==> src/rtl/mem_interconnect_if.sv <==
// rtl/mem_interconnect_if.sv - master-side and slave-side bus signals of the memory interconnect
interface mem_interconnect_if #(
    parameter int NUM_SLAVES = 4
);
    logic [31:0]              address_in;
    logic                     read_in;
    logic                     write_in;
    logic [3:0]               write_mask_in;
    logic [31:0]              write_value_in;
    logic [31:0]              read_value_out;
    logic                     ready_out;
    logic                     error_out;
    logic [31:0]              fault_address_out;
    logic [NUM_SLAVES-1:0]    sel_out;
    logic [31:0]              address_out;
    logic                     read_out;
    logic [3:0]               write_mask_out;
    logic [31:0]              write_value_out;
    logic [NUM_SLAVES*32-1:0] read_value_in;
    logic [NUM_SLAVES-1:0]    ready_in;

    modport slave (
        input  address_in, read_in, write_in, write_mask_in, write_value_in,
        input  read_value_in, ready_in,
        output read_value_out, ready_out, error_out, fault_address_out,
        output sel_out, address_out, read_out, write_mask_out, write_value_out
    );

    modport master (
        output address_in, read_in, write_in, write_mask_in, write_value_in,
        output read_value_in, ready_in,
        input  read_value_out, ready_out, error_out, fault_address_out,
        input  sel_out, address_out, read_out, write_mask_out, write_value_out
    );
endinterface

==> src/rtl/mem_interconnect.sv <==
// rtl/mem_interconnect.sv - table-decoded memory bus interconnect with wait states, timeout and fault capture
module mem_interconnect #(
    parameter int                      NUM_SLAVES  = 4,
    parameter logic [NUM_SLAVES*32-1:0] SLAVE_BASES = {32'h0003_0000, 32'h0002_0000, 32'h0001_0000, 32'h0000_0000},
    parameter logic [NUM_SLAVES*32-1:0] SLAVE_MASKS = {32'hFFFF_FFF0, 32'hFFFF_FFF0, 32'hFFFF_FFFC, 32'hFFFF_0000},
    parameter int                      TIMEOUT     = 255,
    parameter logic [31:0]             ERR_VALUE   = 32'hDEAD_BEEF
) (
    input  logic                 clk,
    input  logic                 reset,
    mem_interconnect_if.slave    bus
);
    localparam int IW = (NUM_SLAVES > 1) ? $clog2(NUM_SLAVES) : 1;
    localparam int CW = $clog2(TIMEOUT + 1);

    typedef enum logic [1:0] {IDLE, WAIT, RESP} state_t;

    state_t        state_q, state_d;
    logic [IW-1:0] idx_q, idx_d;
    logic [CW-1:0] cnt_q, cnt_d;
    logic          err_q, err_d;
    logic [31:0]   rdata_q, rdata_d;
    logic [31:0]   fault_q, fault_d;
    logic [31:0]   addr_q, addr_d;

    logic          req;
    logic          hit;
    logic [IW-1:0] hit_idx;
    logic          sel_ready;
    logic [31:0]   sel_rdata;
    logic          in_wait;

    assign req = bus.read_in | bus.write_in;

    // Scan from the top down so the lowest matching index is the one left standing.
    always_comb begin
        hit     = 1'b0;
        hit_idx = '0;
        for (int i = NUM_SLAVES - 1; i >= 0; i--) begin
            if ((bus.address_in & SLAVE_MASKS[32*i +: 32]) == SLAVE_BASES[32*i +: 32]) begin
                hit     = 1'b1;
                hit_idx = IW'(i);
            end
        end
    end

    always_comb begin
        sel_ready = 1'b0;
        sel_rdata = '0;
        for (int i = 0; i < NUM_SLAVES; i++) begin
            if (idx_q == IW'(i)) begin
                sel_ready = bus.ready_in[i];
                sel_rdata = bus.read_value_in[32*i +: 32];
            end
        end
    end

    always_ff @(posedge clk or posedge reset) begin
        if (reset) begin
            state_q <= IDLE;
            idx_q   <= '0;
            cnt_q   <= '0;
            err_q   <= 1'b0;
            rdata_q <= '0;
            fault_q <= '0;
            addr_q  <= '0;
        end else begin
            state_q <= state_d;
            idx_q   <= idx_d;
            cnt_q   <= cnt_d;
            err_q   <= err_d;
            rdata_q <= rdata_d;
            fault_q <= fault_d;
            addr_q  <= addr_d;
        end
    end

    always_comb begin
        state_d = state_q;
        idx_d   = idx_q;
        cnt_d   = cnt_q;
        err_d   = err_q;
        rdata_d = rdata_q;
        fault_d = fault_q;
        addr_d  = addr_q;
        case (state_q)
            IDLE: begin
                if (req) begin
                    addr_d = bus.address_in;
                    if (hit) begin
                        idx_d   = hit_idx;
                        cnt_d   = '0;
                        state_d = WAIT;
                    end else begin
                        err_d   = 1'b1;
                        rdata_d = ERR_VALUE;
                        fault_d = bus.address_in;
                        state_d = RESP;
                    end
                end
            end
            WAIT: begin
                // A slave answering on the last allowed cycle still beats the timeout.
                if (sel_ready) begin
                    err_d   = 1'b0;
                    rdata_d = bus.write_in ? 32'h0 : sel_rdata;
                    state_d = RESP;
                end else if (cnt_q == CW'(TIMEOUT - 1)) begin
                    err_d   = 1'b1;
                    rdata_d = ERR_VALUE;
                    fault_d = addr_q;
                    state_d = RESP;
                end else begin
                    cnt_d = cnt_q + CW'(1);
                end
            end
            RESP:    state_d = IDLE;
            default: state_d = IDLE;
        endcase
    end

    assign in_wait               = (state_q == WAIT);
    assign bus.sel_out           = in_wait ? (NUM_SLAVES'(1) << idx_q) : '0;
    assign bus.address_out       = in_wait ? bus.address_in : 32'h0;
    assign bus.read_out          = in_wait & bus.read_in;
    assign bus.write_mask_out    = (in_wait & bus.write_in) ? bus.write_mask_in : 4'h0;
    assign bus.write_value_out   = in_wait ? bus.write_value_in : 32'h0;
    assign bus.ready_out         = (state_q == RESP);
    assign bus.error_out         = (state_q == RESP) & err_q;
    assign bus.read_value_out    = rdata_q;
    assign bus.fault_address_out = fault_q;
endmodule

==> src/flat_wrapper.sv <==
// flat-port wrapper written by rule: the top's interface ports become plain ports
module mem_interconnect_flat 
#(
    parameter int                      NUM_SLAVES  = 4,
    parameter logic [NUM_SLAVES*32-1:0] SLAVE_BASES = {32'h0003_0000, 32'h0002_0000, 32'h0001_0000, 32'h0000_0000},
    parameter logic [NUM_SLAVES*32-1:0] SLAVE_MASKS = {32'hFFFF_FFF0, 32'hFFFF_FFF0, 32'hFFFF_FFFC, 32'hFFFF_0000},
    parameter int                      TIMEOUT     = 255,
    parameter logic [31:0]             ERR_VALUE   = 32'hDEAD_BEEF
)
  (clk, reset, bus_address_in, bus_read_in, bus_write_in, bus_write_mask_in, bus_write_value_in, bus_read_value_in, bus_ready_in, bus_read_value_out, bus_ready_out, bus_error_out, bus_fault_address_out, bus_sel_out, bus_address_out, bus_read_out, bus_write_mask_out, bus_write_value_out);
  mem_interconnect_if #(.NUM_SLAVES(NUM_SLAVES)) bus_i ();
  input  logic clk;
  input  logic reset;
  input wire logic [$bits(bus_i.address_in)-1:0] bus_address_in;
  input wire logic [$bits(bus_i.read_in)-1:0] bus_read_in;
  input wire logic [$bits(bus_i.write_in)-1:0] bus_write_in;
  input wire logic [$bits(bus_i.write_mask_in)-1:0] bus_write_mask_in;
  input wire logic [$bits(bus_i.write_value_in)-1:0] bus_write_value_in;
  input wire logic [$bits(bus_i.read_value_in)-1:0] bus_read_value_in;
  input wire logic [$bits(bus_i.ready_in)-1:0] bus_ready_in;
  output wire logic [$bits(bus_i.read_value_out)-1:0] bus_read_value_out;
  output wire logic [$bits(bus_i.ready_out)-1:0] bus_ready_out;
  output wire logic [$bits(bus_i.error_out)-1:0] bus_error_out;
  output wire logic [$bits(bus_i.fault_address_out)-1:0] bus_fault_address_out;
  output wire logic [$bits(bus_i.sel_out)-1:0] bus_sel_out;
  output wire logic [$bits(bus_i.address_out)-1:0] bus_address_out;
  output wire logic [$bits(bus_i.read_out)-1:0] bus_read_out;
  output wire logic [$bits(bus_i.write_mask_out)-1:0] bus_write_mask_out;
  output wire logic [$bits(bus_i.write_value_out)-1:0] bus_write_value_out;
  assign bus_i.address_in = bus_address_in;
  assign bus_i.read_in = bus_read_in;
  assign bus_i.write_in = bus_write_in;
  assign bus_i.write_mask_in = bus_write_mask_in;
  assign bus_i.write_value_in = bus_write_value_in;
  assign bus_i.read_value_in = bus_read_value_in;
  assign bus_i.ready_in = bus_ready_in;
  assign bus_read_value_out = bus_i.read_value_out;
  assign bus_ready_out = bus_i.ready_out;
  assign bus_error_out = bus_i.error_out;
  assign bus_fault_address_out = bus_i.fault_address_out;
  assign bus_sel_out = bus_i.sel_out;
  assign bus_address_out = bus_i.address_out;
  assign bus_read_out = bus_i.read_out;
  assign bus_write_mask_out = bus_i.write_mask_out;
  assign bus_write_value_out = bus_i.write_value_out;
  mem_interconnect #(.NUM_SLAVES(NUM_SLAVES), .SLAVE_BASES(SLAVE_BASES), .SLAVE_MASKS(SLAVE_MASKS), .TIMEOUT(TIMEOUT), .ERR_VALUE(ERR_VALUE)) u_core (.clk(clk), .reset(reset), .bus(bus_i));
endmodule
==> config.mk <==
export PLATFORM = asap7
export DESIGN_NAME = mem_interconnect_flat
export DESIGN_NICKNAME = d
export VERILOG_FILES = /design/src/rtl/mem_interconnect_if.sv /design/src/rtl/mem_interconnect.sv /design/src/flat_wrapper.sv
export SDC_FILE = /design/constraint.sdc
export NUM_CORES = 1
export LEC_CHECK = 0
export ABC_AREA = 1
export BUFFER_PORTS_ARGS = -buffer_cell BUFx4_ASAP7_75t_R
export CAP_MARGIN = 20
export CORE_MARGIN = 0.75
export CORE_UTILIZATION = 45
export CORNER = BC
export CTS_BUF_LIST = BUFx4_ASAP7_75t_R
export DETAILED_ROUTE_END_ITERATION = 7
export GPL_ROUTABILITY_DRIVEN = 0
export PLACE_DENSITY = 0.82
export RECOVER_POWER = 100
export SLEW_MARGIN = 0
export SYNTH_ARGS = -nofsm -noshare
export SYNTH_HDL_FRONTEND = slang
export SYNTH_SLANG_ARGS = --single-unit
==> constraint.sdc <==
# times in ps, capacitances in fF
create_clock -name clk -period 330 [get_ports clk]
set_input_delay 49.5 -clock clk [delete_from_list [all_inputs] [get_ports clk]]
set_output_delay 49.5 -clock clk [all_outputs]
set_load 10 [all_outputs]
; Word-level counts from Yosys, hierarchy flattened
; Index checks and enable logic that the tools add are counted.
[op_classes]
mux = 46
n_addsub = 1
n_eq_ne = 16
n_shift = 1
n_reduce_logical = 10
bitwise_logic = 4
[ops]
columns = operator, n
row1 = 32-bit two-way mux, 15
row2 = 32-bit one-hot mux with 2 select lines, 2
row3 = 28-bit by 14-bit == test with 1-bit output (second input constant), 2
row4 = 32-bit zero test, 1
row5 = 8-bit two-way mux, 4
row6 = 30-bit by 15-bit == test with 1-bit output (second input constant), 1
row7 = 2-bit two-way mux, 8
row8 = 8-bit one-hot mux with 2 select lines, 1
row9 = 1-bit two-way mux, 12
row10 = 5-bit AND reduction, 2
row11 = 8-bit by 1-bit adder with 8-bit output (second input constant), 1
row12 = 8-bit == test (second input constant), 1
row13 = 4-bit two-way mux, 2
row14 = 2-bit != test (second input constant), 4
row15 = 2-bit == test (second input constant), 3
row16 = 2-bit by 1-bit == test with 1-bit output (second input constant), 2
row17 = 2-bit zero test, 2
row18 = 2-bit by 1-bit != test with 1-bit output (second input constant), 2
row19 = 2-bit one-hot mux with 2 select lines, 1
row20 = 2-bit AND reduction, 2
row21 = 4-bit AND reduction, 1
row22 = 1-bit by 2-bit left shift with 4-bit output (first input constant), 1
row23 = 1-bit AND, 3
row24 = 3-bit by 2-bit != test with 1-bit output (second input constant), 1
row25 = other kinds (4), 4
[word_totals]
output_inout_bits = 139
input_bits = 204
regBits = 109
wordCells = 85

; Logic depth before layout (Yosys ltp)
; Gate-level depths: netlist of run 1.
[depth]
ltp_word = 8
depth_mapped = 11
ltp_nobuf = 11

; Least setup slack after synthesis of run 1
; OpenSTA, ideal clock, no wires.
[synth_timing]
kind = reg-to-reg
startpoint = reg u_core.idx_q[1]
endpoint = reg u_core.fault_q[10] (netlist: u_core.bus.fault_address_out[10])
n_path_buf = 1
period_less_slack_ps = 228.1
required_time_ps = 315.1
setup_ps = 14.9
arrival_time_ps = 213.2
stages_incl_launch_ff = 11
slack_ps = 101.9
cell_sequence = DFFASRHQNx1 -> NOR2x2 -> INVx3 -> OR2x2 -> OAI21x1 -> INVx1 -> OAI21x1 -> AOI21x1 -> BUFx2 -> AOI21x1 -> NOR2x1
[synth_between]
elab_chain_cells = 7
word_cells_on_any_way = 10
classes_between = 4 x eq/ne / 4 x mux / 2 x reduce/logical
[synth_lines]
columns = element, line
row1 = "start, declared", mem_interconnect.sv:19  ; logic [IW-1:0] idx_q, idx_d;
row2 = "start signal, assigned", mem_interconnect.sv:69  ; idx_q <= idx_d;
row3 = 2-bit zero test, mem_interconnect.sv:51  ; if (idx_q == IW'(i)) begin
row4 = 1-bit two-way mux (3 in series), mem_interconnect.sv:51
row5 = 1-bit two-way mux (*), mem_interconnect.sv:51
row6 = 2-bit != test (no source line) (*), -
row7 = 5-bit AND reduction (no source line) (*), -
row8 = "end signal, assigned", mem_interconnect.sv:73  ; fault_q <= fault_d;
row9 = "end, declared", mem_interconnect.sv:23  ; logic [31:0] fault_q, fault_d;
; Every way passes the cells marked *; elsewhere a longest branch is shown, timed or not.
; A chain may end at the register's enable or synchronous reset.

; Worst setup path in the final report of run 1
[layout_timing]
startpoint = reg u_core.state_q[0]
endpoint = out bus_write_value_out[5]
[layout_between]
elab_chain_cells = 2
[layout_lines]
columns = element, line
row1 = "start, declared", mem_interconnect.sv:18  ; state_t state_q, state_d;
row2 = "start signal, assigned", mem_interconnect.sv:68  ; state_q <= state_d;
row3 = 2-bit by 1-bit == test with 1-bit output, mem_interconnect.sv:122  ; assign in_wait = (state_q == WAIT);
row4 = 32-bit two-way mux, mem_interconnect.sv:127  ; assign bus.write_value_out = in_wait ? bus.write_value_in : 32'h0;
row5 = "end, declared", flat_wrapper.sv:29  ; output wire logic [$bits(bus_i.write_value_out)-1:0] bus_write_value_out;
; Every way passes these cells.

==> metrics, run 1 <==
status finished, final reports clean; Iteration-0 DRC Markers 319; period utilization 0.911; Clock transition at path regs 25 ps; drt total wl 2850 um; hold crit path type primary input to flip-flop; flop2flop setup slack 31 ps; CTS Sinks 109; # rows 56; Max VDD drop 7.54 mV; Inserted Clock Buffers 9; vias in the first global route 8,730; Netlist cell types 26; endpoints failing hold 0; Port Buf Inserts 342; register bit total from synthesis 109; DRC violations left 0; post-synthesis simple-gate area fraction 0.244; Seq pwr share 0.356; drt wl/cell 2.08 um; CTS resizes 0; antenna cells 0; sequential share of the synthesized area 0.388; Lkg Pwr 77.2 nW; first-pass GRT wire length 4380 um; critical path class flip-flop to output port; Die ar. 285 um2; Compound-Gate Fraction of Synth Area 0.285; Max-Cap Viols 0; fill cell count 1,316; Die X 16.9 um; Comb power frac 0.524; cells after synthesis 829; Final Skew 4.22 ps; gr ovfl total 0; Syn Std Cell Area 106 um2; Area growth, synth to finish 35.6%; share of cells above drive strength 1 0.338; Crit path depth 4; xor/xnor share of the synthesized area 0; H-tree depth 3; fraction of the mapped netlist area in adder cells 0; starting density of the core 0.459; clock power share 0.120; worst path arrival time 251 ps; Vias/cell 6.84; crit end category output port; GRT Util Overall 0.120; CTS tree built; Max FO, Critical Path 67; post-synth top area share 0.388; Clock Latency Late Sink 52 ps; Placed Instance Area 147 um2; DRT antenna net count 0; switching share of total power 0.478; switching power 1.04 mW; asr flop ratio synth 1.00; largest family of logic cells by synthesized area compound AO/OA/AOI/OAI gates; Slew Viols, Final 0; CP Cell Sequence INVx1 -> BUFx3 -> AND3x1 -> BUFx2; Clock Tree Buf Depth 2; final setup vio count 0; reg2reg start u_core.idx_q[1]; RSZ-0062 raised after global routing no; slew at the pin closest to its max-slew limit 260 ps; PD cells 15,100 nW/um2; CP delay by family, top buffers and inverters; IO Pins 343; Core Util, Final 0.622; min-delay src bus_address_in[0]; end of the critical path bus_write_value_out[5]; WP data required 281 ps; Core Area 232 um2; Internal Power 1.14 mW; crit path launch type flip-flop; fin nets 1,454; final std cell area, no fill 144 um2; setup_tns 0 ps; Max Fclk 3.33 GHz; critical path startpoint u_core.state_q[0]; drt pass-1 iters 4; Syn. warnings 1; pin count of the biggest net entering global routing 69; Synth area leaders DFFASRHQNx1, NOR2x1, AOI21x1; min cycle time layout 300 ps; Synth Flop Type DFFASRHQNx1; cells on worst reg2reg path 9; biggest area consumer among synthesized cells DFFASRHQNx1; CP peak stage delay 54 ps; cts hold-fix bufs 0; Post-CTS Setup Bufs 0; Buf/Inv on CP 3; via count 9,350; slowest stage cell, crit path DFFASRHQNx1; Post-synth top cells NOR2x1, DFFASRHQNx1, INVx1; cell with the most instances after synthesis NOR2x1; Slew HR 0.186; Crit Reg-Reg Endpoint u_core.err_q; Post-Syn Area per Cell 0.128 um2; Die Y 16.9 um; DP Wirelength 2230 um; clk root buf BUFx4
worst min-delay path by stage:
stage | endpoint | slack (ps) | cells past startpoint
after floorplan | u_core.bus.read_value_out[14] | 36 | 1
after global placement | u_core.bus.read_value_out[24] | 38 | 1
after detailed placement | u_core.bus.read_value_out[24] | 38 | 1
after CTS | u_core.addr_q[0] | 14 | 2
after global routing | u_core.addr_q[0] | 12 | 2
final | u_core.addr_q[0] | 15 | 2
cell usage in the layout, fill, tap and decap left out, types with 22 or more instances in the layout:
cell type / netlist / final
BUFx4: 0 / 215
NOR2x1: 180 / 180
BUFx2: 50 / 143
DFFASRHQNx1: 109 / 109
TIEHIx1: 1 / 109
INVx1: 89 / 90
AO21x1: 79 / 79
AND3x1: 74 / 74
AOI21x1: 73 / 73
AO22x1: 35 / 35
OA21x2: 33 / 33
OAI21x1: 29 / 29
NAND2x1: 21 / 22
kinds of logic (layout without fill, tap and decap cells):
kind of cell	count (synthesis)	after routing
flip-flops	109	109
AND/OR/NAND/NOR	292	292
other	1	109
buffers and inverters	153	471
AO/OA/AOI/OAI	274	274
state kept, by name, summed over array words and instances (netlist names):
register and flops:
u_core.state_q 2, u_core.cnt_q 8, u_core.bus.fault_address_out 32, u_core.idx_q 2
u_core.err_q 1, u_core.bus.read_value_out 32, u_core.addr_q 32
layer usage:
layer  global-route usage  wire [um]
M7                      0          0
M6                      0          0
M5                 0.0489        198
M4                 0.0515        378
M3                  0.229       1330
M2                  0.261        942
stage by stage:
step	setup slack (ps)	hold slack (ps)	cells	power [mW]
finish	29.5	14.8	1367	2.18
CTS	33.4	13.8	1367	2.25
global placement	53.3	37.5	1351	1.99
floorplan	79.4	36.3	937	1.71
global route	17.5	12.0	1367	2.25
detailed placement	49.2	37.6	1351	2.00
power groups by stage:
| stage | clock network (mW) | registers (mW) | logic [mW] |
|---|---|---|---|
| finish | 0.261 | 0.778 | 1.15 |
| CTS | 0.264 | 0.778 | 1.21 |
| global placement | 0 | 0.790 | 1.19 |
| detailed placement | 0 | 0.793 | 1.20 |
| floorplan | 0 | 0.791 | 0.918 |
| global route | 0.278 | 0.786 | 1.19 |
final cells by class:
class / instances / area [um2] / share of cell area
flip-flops and latches: 109 / 41.3 / 0.286
tie cells: 109 / 4.77 / 0.0330
clock buffers: 10 / 1.02 / 0.00707
multi-input cells: 566 / 56.3 / 0.390
well taps: 112 / 3.27 / 0.0226
repair buffers: 362 / 32.7 / 0.227
clock inverters: 6 / 0.744 / 0.00515
inverters: 93 / 4.13 / 0.0286
Power figures use the tool's default switching activity.
==> run 2: changes to the inputs <==
clock period = 315 ps   (was 330 ps; I/O delays follow)
==> metrics, run 2 (synthesis gave the netlist of run 1 again) <==
crit end category output port; gr ovfl total 0; setup_tns 0 ps; Crit Reg-Reg Endpoint u_core.bus.fault_address_out[17]; Final Skew 5.10 ps; Total Power 2.29 mW; most frequent cells in the layout BUFx4, NOR2x1, BUFx2; drt total wl 2860 um; fin nets 1,455; Iteration-0 DRC Markers 134; gr busiest metal M2; Inserted Clock Buffers 9; worst hold stages 2; period utilization 0.965; IO Pins 343; final setup vio count 0; commonest non-fill, non-tap cell in the layout BUFx4; CP peak stage delay 77 ps; CP Cell Sequence BUFx2 -> AND3x1 -> BUFx2; Max-Cap Viols 0; DRC violations left 0; vias in the first global route 8,807; Post-CTS Setup Bufs 0; Port Buf Inserts 342; DRT antenna net count 0; Max FO, Critical Path 69; clk root buf BUFx4; Slew Viols, Final 0; status finished, final reports clean; endpoints failing hold 0; DP Wirelength 2250 um; min cycle time layout 304 ps; Clock Latency Late Sink 52 ps; drt pass-1 iters 4; Max Fclk 3.29 GHz; pin count of the biggest net entering global routing 70; Clock transition at path regs 26 ps; Die ar. 285 um2; via count 9,387; drt wl/cell 2.09 um; Clock Tree Buf Depth 2; M3 Resource Use GR 0.232; Max VDD drop 8.34 mV; Vias/cell 6.86; WP data required 268 ps; H-tree depth 3; critical path class flip-flop to output port; CTS Sinks 109; most used cell, CP BUFx2; cts hold-fix bufs 0; slew at the pin closest to its max-slew limit 198 ps; RSZ-0062 raised after global routing no; Die X 16.9 um; reg2reg start u_core.state_q[1]; CTS resizes 1; slowest stage cell, crit path BUFx2; Die Y 16.9 um; flop2flop setup slack 26 ps; M4 global-route usage 0.0426; hold crit path type primary input to flip-flop; cells on worst reg2reg path 7; GRT Util Overall 0.121; CTS tree built; starting density of the core 0.459; share of cells above drive strength 1 0.342; worst path arrival time 257 ps; Core Area 232 um2; Hold EP u_core.addr_q[0]; min-delay src bus_address_in[0]; antenna cells 0; Slew HR 0.381; Lkg Pwr 77.6 nW; PD cells 15,900 nW/um2; first-pass GRT wire length 4430 um; # rows 56; Area growth, synth to finish 35.9%; grt M2 use 0.271; crit path launch type flip-flop
[run 2: worst max-delay path, delay by kind of cell (launching register included)]
kind | cells | cell delay [ps]
buf+inv | 2 | 104
flops | 1 | 48
simple gates | 1 | 34
[run 2: cell type report]
class	instances	area (um2)
inverter	93	4.16
tie	109	4.77
clock buffer	11	1.12
multi-input combinational	566	56.4
fill	1336	87.2
tap	112	3.27
sequential	109	41.3
timing repair buffer	363	32.9
clock inverter	5	0.729
[run 2: routing by layer]
layer  wire (um)  share of wire
M7             0              0
M6             0              0
M5           199          0.070
M4           362           0.13
M3          1330           0.47
M2           960           0.34
[run 2: per-stage QoR]
stage	cell area (um2)	worst slack (ps)	hold WS, ps	util	instances
after floorplan	111	66.7	36.3	-	937
after global placement	147	50.5	37.5	0.633	1352
after detailed placement	147	47.1	37.7	0.633	1352
after CTS	149	18.8	10.9	0.642	1368
after global routing	145	4.15	8.04	0.624	1368
final	145	11.2	11.7	0.624	1368
[run 2: where the power goes]
group          switching [mW]  internal, mW  leakage, nW
clock                   0.186        0.0973         1.25
sequential              0.101         0.714         13.0
combinational           0.809         0.386         63.4
[run 2: worst max-delay path by stage]
| stage | startpoint | end |
|---|---|---|
| after floorplan | reset | u_core.addr_q[0] |
| after global placement | u_core.idx_q[1] | u_core.bus.read_value_out[22] |
| after CTS | u_core.state_q[1] | bus_sel_out[0] |
| after global routing | u_core.state_q[1] | bus_address_out[0] |
| after detailed placement | u_core.idx_q[1] | u_core.bus.read_value_out[29] |
| final | u_core.state_q[1] | bus_write_value_out[5] |
==> run 3: changes to the inputs <==
clock period = 320 ps   (was 315 ps; I/O delays follow)
==> metrics, run 3 (synthesis gave the netlist of run 1 again) <==
status finished, final reports clean; cts hold-fix bufs 0; min-delay src bus_address_in[0]; IO Pins 343; area of the multi-input gates 56.3 um2; share of cells above drive strength 1 0.338; clk root buf BUFx4; fin nets 1,456; Slew Viols, Final 0; setup_tns 0 ps; CTS resizes 0; Die Y 16.9 um; Max VDD drop 6.77 mV; first-pass GRT wire length 4460 um; via count 9,349; fill cell count 1,391; Die X 16.9 um; GRT Util Overall 0.121; pin count of the biggest net entering global routing 67; period utilization 0.909; DRC violations left 0; DRT antenna net count 0; # rows 56; slew at the pin closest to its max-slew limit 237 ps; endpoints failing hold 0; final setup vio count 0; min cycle time layout 291 ps; Lkg Pwr 77.3 nW; worst hold stages 2; RSZ-0062 raised after global routing no; WP data required 368 ps; CTS tree built; critical path startpoint u_core.state_q[1]; Vias/cell 6.83; Clock Tree Buf Depth 2; Die ar. 285 um2; Post-CTS Setup Bufs 0; antenna cells 0; CTS Sinks 109; Max-Cap Viols 0; crit end category flip-flop; PD cells 15,500 nW/um2; Final Skew 3.93 ps; WL M3 1340 um; Clock Latency Late Sink 51 ps; drt wl/cell 2.09 um; drt total wl 2870 um; Core Area 232 um2; Area growth, synth to finish 35.5%; Inserted Clock Buffers 9; DP Wirelength 2250 um; drt pass-1 iters 4; critical path class flip-flop to flip-flop; Highest Signal Layer M5; Max Fclk 3.44 GHz; gr ovfl total 0; Slew HR 0.259; crit path launch type flip-flop; vias in the first global route 9,017; starting density of the core 0.459; Clock transition at path regs 24 ps; Max FO, Critical Path 13; cells on worst reg2reg path 10; DR WL M4 347 um; commonest non-fill, non-tap cell in the layout BUFx4; H-tree depth 3; reg2reg start u_core.state_q[1]; worst path arrival time 339 ps; WL M2 966 um; Iteration-0 DRC Markers 192; register area 41.3 um2; Total Power 2.24 mW; hold crit path type primary input to flip-flop; most frequent cells in the layout BUFx4, NOR2x1, BUFx2; Port Buf Inserts 342
-- run 3: cell count changes in the layout (fill, tap and decap cells not counted), sizes merged --
| cell | previous run | this run |
|---|---|---|
| BUF | 374 | 373 |
| INV | 97 | 98 |
-- run 3: cell type report --
class	instances	share of cell area
multi-input combinational	566	0.390
sequential	109	0.286
timing repair buffer	364	0.228
tie	109	0.0330
inverter	93	0.0285
tap	112	0.0226
clock buffer	9	0.00637
clock inverter	6	0.00475
-- run 3: report_power, final --
group          internal, mW  switching [mW]  total (mW)
Clock                0.0788           0.177       0.256
Sequential            0.703           0.101       0.804
Combinational         0.387           0.794        1.18
-- run 3: metrics by stage --
| stage | worst slack (ps) | cell area, um2 | util | hold slack, ps | instances |
|---|---|---|---|---|---|
| floorplan | 70.9 | 111 | - | 36.3 | 937 |
| global placement | 57.4 | 147 | 0.634 | 37.6 | 1353 |
| detailed placement | 54.1 | 147 | 0.634 | 38.1 | 1353 |
| CTS | 41.4 | 149 | 0.641 | 12.3 | 1368 |
| global route | 19.2 | 144 | 0.622 | 10.8 | 1368 |
| finish | 29.3 | 144 | 0.622 | 13.7 | 1368 |
-- run 3: critical path, stage by stage, from the launching register on --
cell	delay [ps]
DFFASRHQNx1	54
INVx1	21
NOR2x1	9
BUFx2	30
INVx1	30
NOR2x1	19
BUFx2	35
NAND2x1	41
INVx1	15
OA21x2	16
AO21x1	15
-- run 3: per-layer routing --
metal  vias to the layer above  track usage
M1                        3502            -
M2                        4887        0.267
M3                         732        0.235
M4                         228       0.0379
M5                           0       0.0569
M6                           0            0
M7                           -            0
-- run 3: final timing paths --
check	to	slack, ps
max	u_core.bus.read_value_out[22]	29
min in group asynchronous	u_core.bus.fault_address_out[18]	49
max reg2reg	u_core.bus.read_value_out[22]	29
min	u_core.addr_q[0]	14
max in group asynchronous	u_core.bus.read_value_out[15]	134
min reg2reg	u_core.bus.read_value_out[8]	38
